--- config.mk ---
export PLATFORM = ihp-sg13g2
export DESIGN_NAME = program_select_ctl
export DESIGN_NICKNAME = d
export VERILOG_FILES = /design/src/rtl/program_select_ctl_pkg.sv /design/src/rtl/program_select_ctl_debounce_sync.sv /design/src/rtl/program_select_ctl.sv
export SDC_FILE = /design/constraint.sdc
export NUM_CORES = 1
export LEC_CHECK = 0
export BUFFER_PORTS_ARGS = -buffer_cell sg13g2_buf_2
export CAP_MARGIN = 30
export CORE_MARGIN = 35
export CORE_UTILIZATION = 66
export CTS_BUF_LIST = sg13g2_buf_4 sg13g2_buf_8
export CTS_CLUSTER_SIZE = 7
export DETAILED_ROUTE_END_ITERATION = 10
export PLACE_DENSITY = 0.86
export SLEW_MARGIN = 20
export SYNTH_ARGS = -nofsm -noshare
export SYNTH_HDL_FRONTEND = slang
export SYNTH_SLANG_ARGS = --single-unit
--- constraint.sdc ---
create_clock -name clock -period 3.3 [get_ports clock]
set_clock_uncertainty 0.05 [all_clocks]
set_input_delay 0.33 -clock clock [delete_from_list [all_inputs] [get_ports clock]]
set_output_delay 0.33 -clock clock [all_outputs]
set_load 0.1 [all_outputs]
--- src/rtl/program_select_ctl_pkg.sv ---
// Shared program codes and selector FSM encoding for the program-select path
// and the regfile copy logic.
package program_select_ctl_pkg;

   localparam int unsigned PROG_NONE = 0;
   localparam int unsigned PROG_FIB  = 1;
   localparam int unsigned PROG_SORT = 2;

   typedef enum logic [1:0] {
      ST_IDLE    = 2'd0,
      ST_HOLD    = 2'd1,
      ST_RELEASE = 2'd2
   } state_e;

endpackage

--- src/rtl/program_select_ctl_debounce_sync.sv ---
// Two-flop synchroniser followed by a stability counter; the clean level only
// follows the synced input after DEBOUNCE_CYCLES consecutive differing cycles.
module debounce_sync #(
   parameter int unsigned DEBOUNCE_CYCLES = 650000
) (
   input  logic clk_i,
   input  logic rst_i,
   input  logic btn_i,
   output logic clean_o
);

   localparam int unsigned CW = (DEBOUNCE_CYCLES > 1) ? $clog2(DEBOUNCE_CYCLES) : 1;

   logic          sync1_q, sync2_q;
   logic          clean_q, clean_d;
   logic [CW-1:0] cnt_q, cnt_d;

   // Counter holds cycles already seen differing; the last one flips the level.
   always_comb begin
      clean_d = clean_q;
      cnt_d   = '0;
      if (sync2_q != clean_q) begin
         if (cnt_q == CW'(DEBOUNCE_CYCLES - 1)) begin
            clean_d = sync2_q;
         end else begin
            cnt_d = cnt_q + CW'(1);
         end
      end
   end

   always_ff @(posedge clk_i) begin
      if (rst_i) begin
         sync1_q <= 1'b0;
         sync2_q <= 1'b0;
         clean_q <= 1'b0;
         cnt_q   <= '0;
      end else begin
         sync1_q <= btn_i;
         sync2_q <= sync1_q;
         clean_q <= clean_d;
         cnt_q   <= cnt_d;
      end
   end

   assign clean_o = clean_q;

endmodule

--- src/rtl/program_select_ctl.sv ---
// Debounces the four board buttons, drives the regfile program_selector for a
// fixed hold window per program press, and emits load/save strobes.
module program_select_ctl
   import program_select_ctl_pkg::*;
#(
   parameter int unsigned DEBOUNCE_CYCLES = 650000,
   parameter int unsigned HOLD_CYCLES     = 4,
   parameter int unsigned SEL_W           = 32
) (
   input  logic             clock,
   input  logic             reset,
   input  logic             btn_l,
   input  logic             btn_r,
   input  logic             btn_u,
   input  logic             btn_d,
   output logic [SEL_W-1:0] program_selector,
   output logic             busy,
   output logic             load_act,
   output logic             save_act
);

   localparam int unsigned HW = $clog2(HOLD_CYCLES + 1);

   // Bit order: 0 = fib (l), 1 = sort (r), 2 = load (u), 3 = save (d)
   logic [3:0]       btn_raw, clean, rise;
   logic [3:0]       prev_q;
   state_e           state_q, state_d;
   logic [SEL_W-1:0] sel_q, sel_d;
   logic [HW-1:0]    hold_q, hold_d;
   logic             busy_q, busy_d;
   logic             load_q, save_q;

   assign btn_raw = {btn_d, btn_u, btn_r, btn_l};

   for (genvar g = 0; g < 4; g++) begin : g_btn
      debounce_sync #(
         .DEBOUNCE_CYCLES(DEBOUNCE_CYCLES)
      ) u_debounce (
         .clk_i  (clock),
         .rst_i  (reset),
         .btn_i  (btn_raw[g]),
         .clean_o(clean[g])
      );
   end

   // Edge is combinational off the registered previous level so the selector
   // and strobes land one cycle after the clean level rises.
   assign rise = clean & ~prev_q;

   always_comb begin
      state_d = state_q;
      sel_d   = sel_q;
      hold_d  = hold_q;
      unique case (state_q)
         ST_IDLE: begin
            if (rise[0]) begin
               sel_d   = SEL_W'(PROG_FIB);
               hold_d  = HW'(HOLD_CYCLES);
               state_d = ST_HOLD;
            end else if (rise[1]) begin
               sel_d   = SEL_W'(PROG_SORT);
               hold_d  = HW'(HOLD_CYCLES);
               state_d = ST_HOLD;
            end
         end
         ST_HOLD: begin
            if (hold_q <= HW'(1)) begin
               sel_d   = SEL_W'(PROG_NONE);
               hold_d  = '0;
               state_d = ST_RELEASE;
            end else begin
               hold_d = hold_q - HW'(1);
            end
         end
         ST_RELEASE: begin
            sel_d = SEL_W'(PROG_NONE);
            if (!clean[0] && !clean[1]) begin
               state_d = ST_IDLE;
            end
         end
         default: begin
            sel_d   = SEL_W'(PROG_NONE);
            hold_d  = '0;
            state_d = ST_IDLE;
         end
      endcase
      busy_d = (state_d != ST_IDLE);
   end

   always_ff @(posedge clock) begin
      if (reset) begin
         prev_q  <= '0;
         state_q <= ST_IDLE;
         sel_q   <= '0;
         hold_q  <= '0;
         busy_q  <= 1'b0;
         load_q  <= 1'b0;
         save_q  <= 1'b0;
      end else begin
         prev_q  <= clean;
         state_q <= state_d;
         sel_q   <= sel_d;
         hold_q  <= hold_d;
         busy_q  <= busy_d;
         load_q  <= rise[2];
         save_q  <= rise[3];
      end
   end

   assign program_selector = sel_q;
   assign busy             = busy_q;
   assign load_act         = load_q;
   assign save_act         = save_q;

endmodule

==> key figures <==
Cells and area
  – # fillers: 604
  – Reg area: 5193 µm²
  – Multi-input logic area: 4030 µm²
  – Post-Layout Inst Area: 10920 µm²
  – Fin cells: 703
  – Number of diodes: 0
  – Area growth syn-to-layout: 8.604%
  – Share of layout cells above drive strength 1: 5.548%
  – Final nets: 705

Logic synthesis
  – XOR/XNOR Fraction of Synth Area: 8.081%
  – Area contributors post-synth: dfrbpq_1, xnor2_1, nor2_1
  – Post-synth top area share: 51.62%
  – Seq/Total Area, Yosys: 51.62%
  – Largest family of logic cells by synthesized area: simple AND/OR/NAND/NOR gates
  – Synthesis-stage register bit count: 106
  – Synthesis warning total: 1
  – Synth Area per Inst: 17.22 µm²
  – Post-synthesis compound-gate area fraction: 6.674%
  – Simple-gate share of the synthesized area: 25.31%
  – Leading area contributor after synthesis: dfrbpq_1
  – Mux contribution to synthesized area: 0%
  – Area of the mapped netlist: 10060 µm²
  – Gate Count Post-Synth: 584
  – Count of cell types in the netlist: 31

Worst hold path
  – End of the worst hold path: g_btn[2].u_debounce.sync1_q$_SDFF_PP0_
  – Hold path start: btn_u
  – Hold Path Depth: 2
  – Worst min path class: in -> reg

Detailed routing
  – Metal3 WL: 5798 µm
  – Vias per cell: 5.552
  – DR top layer: Metal4
  – Drt pass-1 iters: 4
  – Vias: 3903
  – Routed wl Metal4: 245 µm
  – Routed length on Metal2: 8357 µm
  – Final ANT Viol Nets: 0
  – Avg WL per Cell: 20.49 µm
  – Routed WL: 14400 µm
  – DRT iter0 DRCs: 254
  – Drt drc: 0

Critical path
  – Worst path slowest cell: o21ai_1
  – Critical Path RT: 3.46 ns
  – Worst R2R Start: g_btn[1].u_debounce.cnt_q[0]$_SDFF_PP0_
  – Worst setup SP type: flop
  – R2r endpoint: g_btn[1].u_debounce.cnt_q[6]$_SDFF_PP0_
  – Endpoint type of the worst setup path: flop
  – Reg2Reg Setup Slack: 1.47 ns
  – Maximum fanout along the worst path: 8
  – Crit path cell chain: and4_1, nand4_1, o21ai_1, buf_1, buf_1, nor2_2
  – Worst setup path category: reg -> reg
  – Most used cell, CP: buf_1
  – R2R depth: 6
  – Data arrival time of the critical path: 1.99 ns
  – Critical Path Max Stage Delay: 0.34 ns

STA
  – RSZ-0062 raised after global routing: false
  – Final WS setup: 1.468 ns
  – Max-fanout violation count: 1
  – Period Utilization, post-route: 55.52%
  – Slew Limit Fails: 0
  – Max Freq: 545.8 MHz
  – Fin. Hold Viols: 0
  – Final setup violation count: 0
  – Setup TNS: 0 ns
  – Worst slew pin tran: 0.3804 ns
  – Rel. slew slack: 84.83%
  – Final min period: 1.832 ns

Clocking
  – TritonCTS Buffers: 17
  – Clk root buf: buf_4
  – CTS H-Tree Depth: 4
  – Post-CTS Hold Buffers: 0
  – Clk slew on worst S/H paths: 0.04 ns
  – TritonCTS clock tree: done
  – Post-CTS sizing: 0
  – Clk buf depth: 2
  – Clock Latency Late Sink: 0.34 ns
  – Setup Buffers After CTS: 0
  – CTS sink cnt: 106

Die
  – # Taps: 0
  – Row cnt: 31
  – Die area: 37420 µm²
  – Die Wd: 193.5 µm
  – Starting Density: 69.59%
  – # IOs: 41
  – Die Span Y: 193.5 µm
  – Core ar.: 14460 µm²

Place
  – Port Buffers: 10
  – Placer congestion estimate: 0.5207
  – Detail Placement HPWL: 11270 µm
  – Placed cell areas: 10500 µm²
  – Placed cell count: 680
  – DP Worst Slack: 1.520 ns

Power
  – P per Cell Area: 230.1 nW/µm²
  – Max rail drop VDD: 2.872 mV
  – LEAKAGE: 270.3 nW

Global routing
  – GR Overflow Total: 0
  – First-pass GRT wire length: 23510 µm
  – Largest net degree at the start of global routing: 17
  – Vias in the first global route: 3835
  – GRT Total Usage: 5.308%
  – Antenna violations before repair: 0

Flow run
  – Max_cap viols: 0

Outcome
  – Failing checks: max-fanout violations
  – Status: finished with violations
==> power by group <==
part           switching, mW  internal, mW
Sequential           0.00258          1.74
Combinational         0.0937       0.00721
Clock                  0.298         0.371
==> registers in the layout, indices dropped and copies added, names as in the netlist, 2 cells and up <==
register and count:
g_btn.u_debounce.sync1_q 4, prev_q 4, g_btn.u_debounce.sync2_q 4, g_btn.u_debounce.clean_o 4, state_q 2, hold_q 3, program_selector 2, g_btn.u_debounce.cnt_q 80
==> placed cells by master, fill, tap and decap left out, types with 27 or more instances in the layout <==
master    synthesis  final
a21oi_1          37     37
dfrbpq_1        106    106
nand2_1          30     30
nand4_1          27     27
nor2_1           64     64
nor2b_1          27     27
o21ai_1          37     37
tiehi             1    106
tielo             1     30
xnor2_1          37     37
==> cell families after synthesis <==
kind of cell	after synthesis
flip-flops	106
buffers and inverters	79
other	2
AO/OA/AOI/OAI	74
AND/OR/NAND/NOR	267
XOR/XNOR	56
==> worst max-delay path, delay by kind of cell, from the launching register on <==
kind / cells / cell delay (ns)
compound gates: 1 / 0.34
buf+inv: 2 / 0.48
flops: 1 / 0.25
simple gates: 3 / 0.60
==> metrics by stage <==
| step | utilization (%) | total power, mW | hold slack, ns |
|---|---|---|---|
| after floorplan | - | 1.864 | 0.1644 |
| after global placement | 72.64 | 1.857 | 0.1687 |
| after detailed placement | 72.64 | 1.858 | 0.1704 |
| after CTS | 75.57 | 2.526 | 0.07859 |
| after global routing | 75.57 | 2.583 | 0.05486 |
| final | 75.57 | 2.514 | 0.09489 |
==> worst max path at each step <==
stage                                       startpoint  cells after the start                                       end  slack, ns
2_1_floorplan  g_btn[1].u_debounce.cnt_q[0]$_SDFF_PP0_                      8  g_btn[1].u_debounce.cnt_q[12]$_SDFF_PP0_       2.11
3_3_place_gp   g_btn[1].u_debounce.cnt_q[0]$_SDFF_PP0_                      6  g_btn[1].u_debounce.cnt_q[13]$_SDFF_PP0_       1.61
3_5_place_dp   g_btn[1].u_debounce.cnt_q[0]$_SDFF_PP0_                      6   g_btn[1].u_debounce.cnt_q[6]$_SDFF_PP0_       1.52
4_1_cts        g_btn[1].u_debounce.cnt_q[0]$_SDFF_PP0_                      6   g_btn[1].u_debounce.cnt_q[6]$_SDFF_PP0_       1.50
5_1_grt        g_btn[1].u_debounce.cnt_q[0]$_SDFF_PP0_                      6   g_btn[1].u_debounce.cnt_q[6]$_SDFF_PP0_       1.32
6_report       g_btn[1].u_debounce.cnt_q[0]$_SDFF_PP0_                      6   g_btn[1].u_debounce.cnt_q[6]$_SDFF_PP0_       1.47
==> metal layers <==
layer   track usage, %  up-vias
Metal5               0        -
Metal4         0.03538        0
Metal3           7.750       56
Metal2           14.13     1709
Metal1               -     2138
==> layout make-up <==
type,count,area share [%]
tie cells,136,9.035
multi-input cells,397,36.89
clock inverters,6,0.2990
inverters,14,0.6976
clock buffers,17,3.587
repair buffers,27,1.960
flip-flops and latches,106,47.53
==> cells in the mapped netlist (all sizes together) <==
library cell,instances
nand2b,7
inv,14
and2,6
tiehi,1
xnor2,37
xor2,19
nand2,30
and4,9
tielo,1
nor2b,27
nand4,27
buf,65
nor3,11
or3,22
dfrbpq,106
nor2,74
nor4,14
a21oi,37
o21ai,37
nand3b,7
and3,2
or4,5
or2,4
nand3,22
Note: power is estimated with default switching activity, not from simulation.
